--- config.mk ---
export PLATFORM = asap7
export DESIGN_NAME = fetch_unit
export DESIGN_NICKNAME = d
export VERILOG_FILES = /design/src/rtl/fetch_unit_pkg.sv /design/src/rtl/fetch_queue.sv /design/src/rtl/fetch_unit.sv
export SDC_FILE = /design/constraint.sdc
export NUM_CORES = 1
export LEC_CHECK = 0
export ABC_AREA = 0
export ABC_CLOCK_PERIOD_IN_PS = 855
export BUFFER_PORTS_ARGS = -buffer_cell BUFx2_ASAP7_75t_R
export CAP_MARGIN = 20
export CORE_MARGIN = 3
export CORE_UTILIZATION = 64
export CORNER = WC
export DETAILED_ROUTE_END_ITERATION = 12
export MAX_ROUTING_LAYER = M5
export PLACE_DENSITY = 0.92
export SLEW_MARGIN = 20
export SYNTH_ARGS = -nofsm -noshare
export SYNTH_HDL_FRONTEND = slang
export SYNTH_SLANG_ARGS = --single-unit
--- constraint.sdc ---
# times in ps, capacitances in fF
create_clock -name clk -period 855 [get_ports clk]
set_input_delay 128.25 -clock clk [delete_from_list [all_inputs] [get_ports clk]]
set_output_delay 128.25 -clock clk [all_outputs]
set_load 5 [all_outputs]
--- src/rtl/fetch_unit_pkg.sv ---
// Shared defaults and helpers for the instruction-fetch front end.
//
// Holds the default instruction-address width, instruction width, prefetch
// queue depth and reset PC used by fetch_unit and its prefetch queue, plus a
// helper that sizes occupancy counters for a given queue depth.
package fetch_unit_pkg;

    localparam int DEF_PC_WIDTH    = 5;
    localparam int DEF_INSTR_WIDTH = 32;
    localparam int DEF_QUEUE_DEPTH = 4;
    localparam int DEF_RESET_PC    = 0;

    // A counter for a DEPTH-entry queue must reach DEPTH itself, hence the +1.
    function automatic int count_width(input int depth);
        return $clog2(depth) + 1;
    endfunction

endpackage

--- src/rtl/fetch_queue.sv ---
// Synchronous prefetch FIFO holding {instruction, pc} entries for decode.
//
// Ports:
//   clk        rising-edge clock
//   reset      synchronous active-high reset; empties the queue
//   push       write push_data at the tail
//   push_data  entry to write
//   pop        drop the head entry (ignored when empty)
//   flush      empty the queue; a push in the same cycle is discarded
//   head_data  head entry, read combinationally from storage
//   count      number of occupied entries
//
// DEPTH must be a power of two so the pointers wrap naturally.
module fetch_queue
    import fetch_unit_pkg::*;
#(
    parameter int WIDTH = DEF_INSTR_WIDTH + DEF_PC_WIDTH,
    parameter int DEPTH = DEF_QUEUE_DEPTH
) (
    input  logic                           clk,
    input  logic                           reset,
    input  logic                           push,
    input  logic [WIDTH-1:0]               push_data,
    input  logic                           pop,
    input  logic                           flush,
    output logic [WIDTH-1:0]               head_data,
    output logic [count_width(DEPTH)-1:0]  count
);

    localparam int AW = $clog2(DEPTH);
    localparam int CW = count_width(DEPTH);

    logic [WIDTH-1:0] mem [DEPTH];
    logic [AW-1:0]    wr_ptr;
    logic [AW-1:0]    rd_ptr;
    logic             push_eff;
    logic             pop_eff;

    assign push_eff  = push && !flush;
    assign pop_eff   = pop && (count != '0);
    assign head_data = mem[rd_ptr];

    // Storage carries no reset; occupancy alone decides what is valid.
    always_ff @(posedge clk) begin
        if (push_eff) begin
            mem[wr_ptr] <= push_data;
        end
    end

    always_ff @(posedge clk) begin
        if (reset || flush) begin
            wr_ptr <= '0;
            rd_ptr <= '0;
            count  <= '0;
        end else begin
            if (push_eff) begin
                wr_ptr <= wr_ptr + AW'(1);
            end
            if (pop_eff) begin
                rd_ptr <= rd_ptr + AW'(1);
            end
            case ({push_eff, pop_eff})
                2'b10:   count <= count + CW'(1);
                2'b01:   count <= count - CW'(1);
                default: count <= count;
            endcase
        end
    end

endmodule

--- src/rtl/fetch_unit.sv ---
// Instruction-fetch front end: owns the PC, issues word addresses to a
// synchronous instruction ROM and buffers the returned words for decode.
//
// Ports:
//   clk             rising-edge clock
//   reset           synchronous active-high reset
//   imem_addr       fetch address (current PC)
//   imem_req        address valid this cycle; imem_rdata returns next cycle
//   imem_rdata      ROM data, one cycle after imem_req
//   redirect_valid  taken jump (pulse)
//   redirect_pc     jump target
//   halt_req        halt decoded (pulse); wins over a simultaneous redirect
//   out_ready       decode accepts the head entry
//   out_valid       head entry valid
//   out_instr       head instruction (0 when empty)
//   out_pc          address of head instruction (0 when empty)
//   halted          sticky until reset; fetch stopped
//   queue_count     occupied prefetch-queue entries
module fetch_unit
    import fetch_unit_pkg::*;
#(
    parameter int PC_WIDTH    = DEF_PC_WIDTH,
    parameter int INSTR_WIDTH = DEF_INSTR_WIDTH,
    parameter int QUEUE_DEPTH = DEF_QUEUE_DEPTH,
    parameter int RESET_PC    = DEF_RESET_PC
) (
    input  logic                          clk,
    input  logic                          reset,
    output logic [PC_WIDTH-1:0]           imem_addr,
    output logic                          imem_req,
    input  logic [INSTR_WIDTH-1:0]        imem_rdata,
    input  logic                          redirect_valid,
    input  logic [PC_WIDTH-1:0]           redirect_pc,
    input  logic                          halt_req,
    input  logic                          out_ready,
    output logic                          out_valid,
    output logic [INSTR_WIDTH-1:0]        out_instr,
    output logic [PC_WIDTH-1:0]           out_pc,
    output logic                          halted,
    output logic [$clog2(QUEUE_DEPTH):0]  queue_count
);

    localparam int CW = count_width(QUEUE_DEPTH);
    localparam int EW = INSTR_WIDTH + PC_WIDTH;

    logic [PC_WIDTH-1:0] pc;
    logic                issue_p0;
    logic                redirect_take_p0;
    logic                kill_p0;
    logic [CW:0]         occupancy_p0;
    logic                inflight_p1;
    logic [PC_WIDTH-1:0] tag_p1;
    logic                pop;
    logic [EW-1:0]       head_data;

    // ---- stage p0: issue address to the ROM ----
    // The returning word is counted against free space so a full queue can
    // never be overrun by data already in flight.
    assign occupancy_p0     = {1'b0, queue_count} + (CW + 1)'(inflight_p1);
    assign issue_p0         = !halted && !reset && (occupancy_p0 < (CW + 1)'(QUEUE_DEPTH));
    assign redirect_take_p0 = redirect_valid && !halted && !halt_req;
    assign kill_p0          = halt_req || redirect_take_p0;

    assign imem_addr = pc;
    assign imem_req  = issue_p0;

    always_ff @(posedge clk) begin
        if (reset) begin
            pc          <= PC_WIDTH'(RESET_PC);
            inflight_p1 <= 1'b0;
            halted      <= 1'b0;
        end else if (halt_req) begin
            // PC is held; any request issued this cycle is killed.
            halted      <= 1'b1;
            inflight_p1 <= 1'b0;
        end else if (redirect_take_p0) begin
            // A request issued this cycle targets the old path: drop it.
            pc          <= redirect_pc;
            inflight_p1 <= 1'b0;
        end else begin
            inflight_p1 <= issue_p0;
            if (issue_p0) begin
                pc <= pc + PC_WIDTH'(1);
            end
        end
    end

    always_ff @(posedge clk) begin
        if (issue_p0) begin
            tag_p1 <= pc;
        end
    end

    // ---- stage p1: ROM data returns, push into the prefetch queue ----
    // A kill in this cycle flushes the queue, which also discards this push.
    assign pop = out_valid && out_ready;

    fetch_queue #(
        .WIDTH (EW),
        .DEPTH (QUEUE_DEPTH)
    ) u_queue (
        .clk       (clk),
        .reset     (reset),
        .push      (inflight_p1),
        .push_data ({imem_rdata, tag_p1}),
        .pop       (pop),
        .flush     (kill_p0),
        .head_data (head_data),
        .count     (queue_count)
    );

    assign out_valid = (queue_count != '0);
    assign out_instr = out_valid ? head_data[EW-1:PC_WIDTH] : '0;
    assign out_pc    = out_valid ? head_data[PC_WIDTH-1:0]  : '0;

endmodule

==> results of run 1 <==
## routing by layer
layer / wire (um) / GRT usage [%] / up-vias
M3: 1050 / 13.8 / 402
M6: 0 / - / 0
M5: 86 / 2.46 / 0
M7: 0 / - / -
M1: - / - / 3085
M4: 238 / 2.94 / 68
M2: 785 / 14.2 / 4032
## layout by cell type (no fill, tap or decap), types with 4 or more instances in the layout
cell type	Yosys	routed
BUFx3	17	6
OA211x2	78	78
AND3x1	12	12
DFFHQNx1	169	167
AND2x2	37	37
BUFx2	40	94
INVx1	99	98
BUFx10	0	23
AO21x1	132	132
NOR2x1	98	98
BUFx4f	3	5
OA21x2	68	68
BUFx5	0	4
AOI21x1	6	6
NAND2x1	104	104
OR3x1	9	9
## where the power goes
part | internal, mW | switching (mW) | leakage [nW] | total, mW
Sequential | 0.209 | 0.0132 | 507 | 0.223
Clock | 0.108 | 0.0644 | 119 | 0.173
Combinational | 0.0366 | 0.0204 | 1080 | 0.0580
## per-stage QoR
| step | hold WS, ps | cells | instance area [sq um] | util [%] |
|---|---|---|---|---|
| after floorplan | 94.6 | 906 | 115 | - |
| after global placement | 96.3 | 1033 | 118 | 68.4 |
| after detailed placement | 96.5 | 1035 | 118 | 68.5 |
| after CTS | 38.0 | 1066 | 124 | 71.9 |
| after global routing | 34.4 | 1070 | 125 | 72.3 |
| final | 41.8 | 1070 | 125 | 72.3 |
## registers in the layout, indices dropped and copies added (netlist names), named ones only
name and flops:
u_queue.count 3, halted 1, u_queue.mem 148, imem_addr 5, u_queue.rd_ptr 2, inflight_p1 1
u_queue.wr_ptr 2, tag_p1 5
## cell usage after synthesis, drive strengths merged, types with 2 or more instances
cell type / number
DFFHQN: 169
AO21: 132
NAND2: 104
INV: 101
NOR2: 98
OA211: 78
BUF: 71
OA21: 68
AND2: 37
AND3: 12
OR3: 9
AOI21: 6
AND4: 3
NOR3: 3
AND5: 2
AO32: 2
OAI21: 2
OR4: 2
XNOR2: 2
## worst min-delay path by stage
stage	start	endpoint	slack (ps)	depth (start not counted)
3_5_place_dp	u_queue.mem[3][35]	u_queue.mem[3][35]	96	2
5_1_grt	imem_rdata[12]	u_queue.mem[1][17]	34	2
6_report	imem_rdata[0]	u_queue.mem[1][5]	42	2
3_3_place_gp	u_queue.mem[3][12]	u_queue.mem[3][12]	96	2
4_1_cts	reset	imem_addr[0]	38	2
2_1_floorplan	u_queue.mem[3][10]	u_queue.mem[3][10]	95	2
## kinds of logic (layout without fill, tap and decap cells)
logic type             after synthesis  after routing  synth area share [%]
AO/OA/AOI/OAI                      291            291                  25.6
AND/OR/NAND/NOR                    272            272                  21.1
buffers and inverters              172            240                  10.0
flip-flops                         169            169                  43.0
XOR/XNOR                             2              2                 0.292
## cell type report
type,instances,area share (%)
clock buffers,30,4.62
inverters,101,3.57
clock inverters,1,0.0583
repair buffers,108,6.96
multi-input cells,565,43.1
well taps,96,2.24
flip-flops and latches,169,39.4
==> run metrics, run 1 <==
CTS tree built; final setup vio count 0; layout filler cell count approximately 840; CP Cell Sequence BUFx5 -> NAND2x1 -> OA211x2 -> OA21x2 -> BUFx2; DP Worst Slack around 260 ps; worst skew pair latency around 120 ps; #FFs+latches synth about 170; share of post-route cells with drive strength above 1 33.9%; sequential fraction of the synthesis area around 43%; Worst Setup EP out_instr[24]; area occupied by multi-input gates about 54 sq um; Initial Util between 60% and 70%; Slew HR 28.7%; die width between 15 and 20 um; measured slew at the worst slew-check pin around 230 ps; clk sink count between 150 and 200; Max Fclk ~1400 MHz; critical path class reg2out; FP Rows 48; Post-Syn Instances approximately 910; top cells by area, synth DFFHQNx1, AO21x1, NAND2x1; Tcrit/Tclk final ~84%; minimum clock period 714 ps; hpwl dp around 1500 um; vias in the first global route approximately 7k; first-pass GRT wire length between 3000 and 4000 um; Top FF cell, synth DFFHQNx1; Clk pin slew, worst setup/hold paths between 20 and 25 ps; status finished, final reports clean; reg2reg start halted; critical path required time around 730 ps; total power draw between 0.4 and 0.5 mW; mapped cell area between 100 and 150 sq um; Worst setup SP type register; Mean Syn Cell Area 0.127 sq um; number of cells on the critical path 5; total core area 173 sq um; TritonCTS buffer count 17; Hold Vio Cnt, Final 0; CTS hold repair buffers 0; R2R Setup Slk between 300 and 400 ps; Reg area between 40 and 50 sq um; die area approximately 380 sq um; ANT nets after route 0; worst path bufs/invs 2; Max Cap Violations 0; power per cell area roughly 3600 nW/um^2; Crit. End Element output port; Critical Path AT between 500 and 600 ps; cell family with most CP delay flip-flops; class of the worst hold path in2reg; clock skew 7.86 ps; Placer Congestion 0.573; num ports 90; Residual DRC 0; drt first pass iters 4; via count ~7.6k; Final WS setup about 140 ps; H-tree depth 4; crit-path max FO 40; cell accounting for the most synthesized area DFFHQNx1; final net count 1004; largest net degree at the start of global routing 51; total global-route track usage under 10%; Final Max Tran Viols 0; Ant. Diodes 0; GRT overflow 0; final WL 2160 um; Synth async-reset ratio 0%; R2R cell count 5; Vias per Instance approximately 7.1; r2r endpoint u_queue.mem[1][8]; Layout area overhead 9.03%; Worst VDD drop around 1600 uV; setup tns final 0 ps; clk buf depth 2; Net Count, Synth between 900 and 1k; Die Y-Extent around 19 um; Leak 1700 nW; DR iter-0 viols 195; synth unique cells 30; slowest CP cell DFFHQNx3; unrepaired setup endpoints after global routing false; WL/cell 2.02 um; Root Driver BUFx4; setup bufs post-CTS 0; IO buf count 89; warnings from Yosys 1; top-area cell type share of the netlist area about 43%; CP max stage delay ~180 ps; post-cts resize count 0
Power figures use the tool's default switching activity.
==> inputs of run 2 (changes only) <==
--- a/config.mk
+++ b/config.mk
@@ -5,16 +5,16 @@
 export SDC_FILE = /design/constraint.sdc
 export NUM_CORES = 1
 export LEC_CHECK = 0
-export ABC_AREA = 0
-export ABC_CLOCK_PERIOD_IN_PS = 855
+export ABC_AREA = 1
+export ABC_CLOCK_PERIOD_IN_PS = 702
 export BUFFER_PORTS_ARGS = -buffer_cell BUFx2_ASAP7_75t_R
 export CAP_MARGIN = 20
 export CORE_MARGIN = 3
-export CORE_UTILIZATION = 64
+export CORE_UTILIZATION = 59
 export CORNER = WC
 export DETAILED_ROUTE_END_ITERATION = 12
 export MAX_ROUTING_LAYER = M5
-export PLACE_DENSITY = 0.92
+export PLACE_DENSITY = 0.86
 export SLEW_MARGIN = 20
 export SYNTH_ARGS = -nofsm -noshare
 export SYNTH_HDL_FRONTEND = slang
==> constraint.sdc (replaced) <==
# times in ps, capacitances in fF
create_clock -name clk -period 702 [get_ports clk]
set_input_delay 105.3 -clock clk [delete_from_list [all_inputs] [get_ports clk]]
set_output_delay 105.3 -clock clk [all_outputs]
set_load 5 [all_outputs]
==> run 2 against run 1 <==
- sequential cell count unchanged
- count of clock-buffer cells in the layout down 3
- design area decreased by 2.3%
- wire length down 3.2%
- synthesized cell count is 6.0% lower
- worst setup slack got worse by 85 ps
- first-iteration DRC count shrank 5.6%
- worst hold slack got worse by 24 ps
- critical path type unchanged
- largest power group unchanged
- highest routed layer unchanged
==> run metrics, run 2 <==
CP Cell Sequence BUFx5 -> AO21x1 -> AO21x1 -> AOI21x1 -> BUFx2; Root Driver BUFx4; Logic pwr share 11.4% (-1.4 points); cell accounting for the most synthesized area DFFHQNx1; GRT overflow 0 (unchanged); worst skew pair latency 124 ps (about the same); sequential fraction of design power 48.3% (-0.8 points); Synth async-reset ratio 0% (unchanged); Placer Congestion 0.561 (-2.1%); Mean Syn Cell Area 0.131 sq um (+3.6%); synth unique cells 26 (-13%); critical path class reg2out; status finished, final reports clean; setup bufs post-CTS 0 (unchanged); final net count 946 (-5.8%); Net Count, Synth 894 (-5.7%); P_int 0.409 mW (+16%); post-cts resize count 0 (unchanged); die width 19.8 um (+1.9%); crit-path max FO 74 (+85%); Worst VDD drop 1960 uV (+19%); switch share 22.1% (+0.45 points); sequential fraction of the synthesis area 44.1% (+1.1 points); DR iter-0 viols 184 (-5.6%); via count 7325 (-3.5%); Max Fclk 1550 MHz; Hold Vio Cnt, Final 0 (unchanged); CP most frequent cell AO21x1; CP max stage delay 113 ps (-62 ps); FP Rows 50 (+4.2%); total global-route track usage 8.42% (-0.51 points); hpwl dp 1330 um (-8.6%); Net Sw Power 0.116 mW (+19%); clk sink count 169 (unchanged); warnings from Yosys 1 (unchanged); share of post-route cells with drive strength above 1 31.4% (-2.5 points); unrepaired setup endpoints after global routing false; Commonest cells post-synth AO21x1, DFFHQNx1, NAND2x1; Final Max Tran Viols 0 (unchanged); final WL 2090 um (-3.2%); Crit. End Element output port; Layout area overhead 9.29%; slowest CP cell DFFHQNx3; mapped cell area 112 sq um (-2.6%); Max Cap Violations 0 (unchanged); num ports 90 (unchanged); Layout Cells excl Fill 1017 (-5.0%); Slew HR 24.4% (-4.4 points); Biggest register u_queue.mem; setup tns final 0 ps (unchanged); DP Cell Count 985 (-4.8%); TritonCTS buffer count 17 (unchanged); max reg flops 148 (unchanged); WL/cell 2.06 um (+1.9%); CTS tree built; Critical Path AT 541 ps (-45 ps); Post-Layout Inst Area 122 sq um (-2.3%); CTS hold repair buffers 0 (unchanged); commonest non-fill, non-tap cell in the layout AO21x1; die area 391 sq um (+3.9%); Initial Util 60.4% (-6.0 points); Ant. Diodes 0 (unchanged); total core area 185 sq um (+7.1%); IO buf count 89 (unchanged); top-area cell type share of the netlist area 44.1% (+1.1 points); clock skew 8.25 ps (+0.396 ps); Die Y-Extent 19.8 um (+1.9%); critical path required time 597 ps (-130 ps); most frequent cells in the layout AO21x1, DFFHQNx1, NAND2x1; top cells by area, synth DFFHQNx1, AO21x1, OA21x2; Residual DRC 0 (unchanged); Post-Syn Instances 852 (-6.0%); worst path bufs/invs 2 (unchanged); H-tree depth 4 (unchanged); R2R Setup Slk 241 ps (-63 ps); ANT nets after route 0 (unchanged); vias in the first global route 6739 (-3.9%); Tcrit/Tclk final 92.1%; power per cell area 4320 nW/um^2 (+19%); #FFs+latches synth 169 (unchanged); Worst setup SP type register; class of the worst hold path in2reg; cell family with most CP delay buffers and inverters; minimum clock period roughly 650 ps; clk buf depth 2 (unchanged); most frequent cell after synthesis AO21x1; first-pass GRT wire length 3330 um (-3.4%); Top FF cell, synth DFFHQNx1; measured slew at the worst slew-check pin 242 ps (+14.0 ps); Clk pin slew, worst setup/hold paths 26 ps (about the same); largest net degree at the start of global routing 75 (+47%); drt first pass iters 4 (unchanged); Placement Cell Area 116 sq um (-1.9%); Leak 1690 nW (-0.82%); Vias per Instance 7.20 (+1.6%); final setup vio count 0 (unchanged); Clock power frac 40.3% (+2.2 points)
[run 2: final timing paths]
check                                   startpoint            endpoint  cells past startpoint
worst min-delay path                         reset        imem_addr[3]                      2
worst min register to register  u_queue.mem[3][27]  u_queue.mem[3][27]                      2
worst max-delay path                      register           out_pc[3]                      5
worst max register to register              halted  u_queue.mem[1][20]                      6
[run 2: layout make-up]
cell class | instances | area (sq um)
fillers | 978 | 63.0
clock inverters | 5 | 0.452
clock buffers | 27 | 5.48
repair buffers | 100 | 7.54
flip-flops and latches | 169 | 49.3
inverters | 43 | 1.98
multi-input cells | 573 | 54.4
well taps | 100 | 2.92
[run 2: cells by family (layout without fill, tap and decap cells)]
group | count (synthesis) | in the layout | share of synthesized area (%)
xor+xnor | 4 | 4 | 0.574
simple gates | 203 | 203 | 16.3
flops | 169 | 169 | 44.1
buf+inv | 110 | 175 | 7.19
compound gates | 366 | 366 | 31.9
[run 2: through the flow]
step	worst slack (ps)	util, %	power, mW	hold WS, ps
after detailed placement	216	62.8	0.322	95.9
final	55.4	66.0	0.527	17.5
after floorplan	242	-	0.312	93.4
after global routing	47.7	66.0	0.539	9.38
after global placement	221	62.8	0.321	95.9
after CTS	79.4	66.0	0.528	12.4
[run 2: metal layers]
metal,wire (um),vias to the layer above,GRT usage (%)
M1,-,2942,-
M2,834,3975,14.4
M3,973,335,12.4
M4,205,73,2.60
M5,80,0,2.15
M6,0,0,-
M7,0,-,-
[run 2: power by group through the flow]
stage               Combinational, mW  Sequential [mW]  Clock, mW
finish                         0.0599            0.255      0.213
detailed placement             0.0596            0.262          0
global route                   0.0629            0.255      0.221
CTS                            0.0601            0.255      0.213
global placement               0.0590            0.262          0
floorplan                      0.0518            0.260          0
==> inputs of run 3 (changes only) <==
--- a/config.mk
+++ b/config.mk
@@ -5,7 +5,6 @@
 export SDC_FILE = /design/constraint.sdc
 export NUM_CORES = 1
 export LEC_CHECK = 0
-export ABC_AREA = 1
 export ABC_CLOCK_PERIOD_IN_PS = 702
 export BUFFER_PORTS_ARGS = -buffer_cell BUFx2_ASAP7_75t_R
 export CAP_MARGIN = 20
==> run 3 against run 2 <==
- sequential share of layout area shrank 1.1 points
- design area grew 2.7%
- critical path depth grew 1
==> run metrics, run 3 (synthesis results as in run 1) <==
R2R cell count 5 (-1); power per cell area 4620 nW/um^2 (+7.1%); unrepaired setup endpoints after global routing false; TritonCTS buffer count 17 (unchanged); total power draw 0.580 mW (+10%); largest net degree at the start of global routing 75 (unchanged); Root Driver BUFx4; M3 wire len 964 um (-0.92%); Max Fclk 1480 MHz (-4.2%); drt first pass iters 4 (unchanged); Worst setup SP type register; worst skew pair latency 125 ps (about the same); final net count 997 (+5.4%); Tcrit/Tclk final 96.2% (+4.1 points); Clk pin slew, worst setup/hold paths 26 ps (about the same); Max Cap Violations 0 (unchanged); r2r endpoint u_queue.mem[3][23]; DR iter-0 viols 229 (+24%); Final Max Tran Viols 0 (unchanged); Layout area overhead 9.33% (about the same); commonest non-fill, non-tap cell in the layout DFFHQNx1; max reg flops 148 (unchanged); Die Y-Extent 19.9 um (+0.92%); Slew HR 25.9% (+1.5 points); WL/cell 1.96 um (-4.6%); Placer Congestion 0.558 (-0.45%); clock skew 9.49 ps (+1.24 ps); share of post-route cells with drive strength above 1 33.4% (+2.0 points); critical path required time 597 ps (about the same); Worst VDD drop 1930 uV (-1.9%); CTS tree built; hold endpoint u_queue.mem[0][18]; total core area 187 sq um (+1.2%); Hold Vio Cnt, Final 0 (unchanged); DRT M2 WL 822 um (-1.4%); via count 7343 (+0.25%); layout filler cell count 939 (-4.0%); final setup vio count 0 (unchanged); critical path class reg2out; Initial Util 61.2% (+0.87 points); most frequent cells in the layout DFFHQNx1, AO21x1, NAND2x1; FP Rows 50 (unchanged); GRT overflow 0 (unchanged); Critical Path AT 570 ps (+28 ps); total global-route track usage 8.22% (-0.21 points); setup tns final 0 ps (unchanged); first-pass GRT wire length 3260 um (-2.1%); R2R Setup Slk 233 ps (-8 ps); M4 routed WL 211 um (+2.9%); measured slew at the worst slew-check pin 237 ps (-4.81 ps); Leak 1690 nW (-0.30%); status finished, final reports clean; final WL 2100 um (+0.19%); setup bufs post-CTS 0 (unchanged); H-tree depth 4 (unchanged); final core utilization 66.9% (+0.97 points); die area 398 sq um (+1.8%); vias in the first global route 6517 (-3.3%); clk buf depth 2 (unchanged); class of the worst hold path in2reg; Vias per Instance 6.88 (-4.5%); Crit. End Element output port; IO buf count 89 (unchanged); reg2reg start halted; CTS hold repair buffers 0 (unchanged); crit-path max FO 34 (-54%); num ports 90 (unchanged); Ant. Diodes 0 (unchanged); post-cts resize count 0 (unchanged); Residual DRC 0 (unchanged); clk sink count 169 (unchanged); minimum clock period 675 ps (+28.4 ps); ANT nets after route 0 (unchanged); Biggest register u_queue.mem; min-delay src imem_rdata[13]; die width 19.9 um (+0.92%); hpwl dp 1380 um (+3.4%); hold depth 2 (unchanged)
run 3: cell count changes in the layout (fill, tap and decap cells not counted), sizes merged, moves of 10 or more:
cell   previous run  this run
NOR2             35        98
INV              48       102
AND3              2        12
OA211             1        78
OA21            133        68
NAND2           148       104
AND2              7        37
AO21            178       132
AOI21            48         6
run 3: critical path, stage by stage (launching register included):
cell	delay (ps)
DFFHQNx3	137
BUFx6f	65
BUFx6f	68
NAND2x1	22
OA211x2	56
OA21x2	37
BUFx2	42
run 3: power breakdown:
group	switching (mW)	internal, mW
sequential	0.0158	0.254
clock	0.0830	0.157
combinational	0.0237	0.0443
run 3: stage by stage:
step	instance area (sq um)	setup slack, ps	hold WS, ps	instances
finish	125	27.0	15.3	1068
global route	125	7.09	5.77	1068
CTS	125	31.6	14.5	1068
detailed placement	118	167	96.3	1036
global placement	118	173	96.5	1036
floorplan	115	250	94.6	906
run 3: worst max path at each step:
stage | startpoint | to | slack, ps | cells past startpoint
finish | register | out_instr[27] | 27 | 6
global route | register | out_instr[22] | 7 | 6
CTS | register | out_instr[27] | 32 | 6
detailed placement | register | out_instr[27] | 167 | 6
global placement | register | out_instr[30] | 173 | 6
floorplan | u_queue.count[0] | out_instr[26] | 250 | 5
run 3: area by class of cell:
| type | instances | area (sq um) | share of cell area (%) |
|---|---|---|---|
| timing repair buffer | 101 | 7.76 | 6.19 |
| multi-input combinational | 565 | 53.9 | 43.0 |
| tap | 100 | 2.92 | 2.33 |
| clock buffer | 30 | 6.62 | 5.28 |
| sequential | 169 | 49.3 | 39.3 |
| inverter | 101 | 4.46 | 3.56 |
| clock inverter | 2 | 0.423 | 0.337 |
run 3: per-layer routing:
layer  part of all wire (%)  track usage, %  vias up
M7                        0               -        -
M6                        0               -        0
M5                      4.8            2.24        0
M4                       10            2.90       71
M3                       46            12.0      325
M2                       39            13.7     3876
M1                        -               -     3071
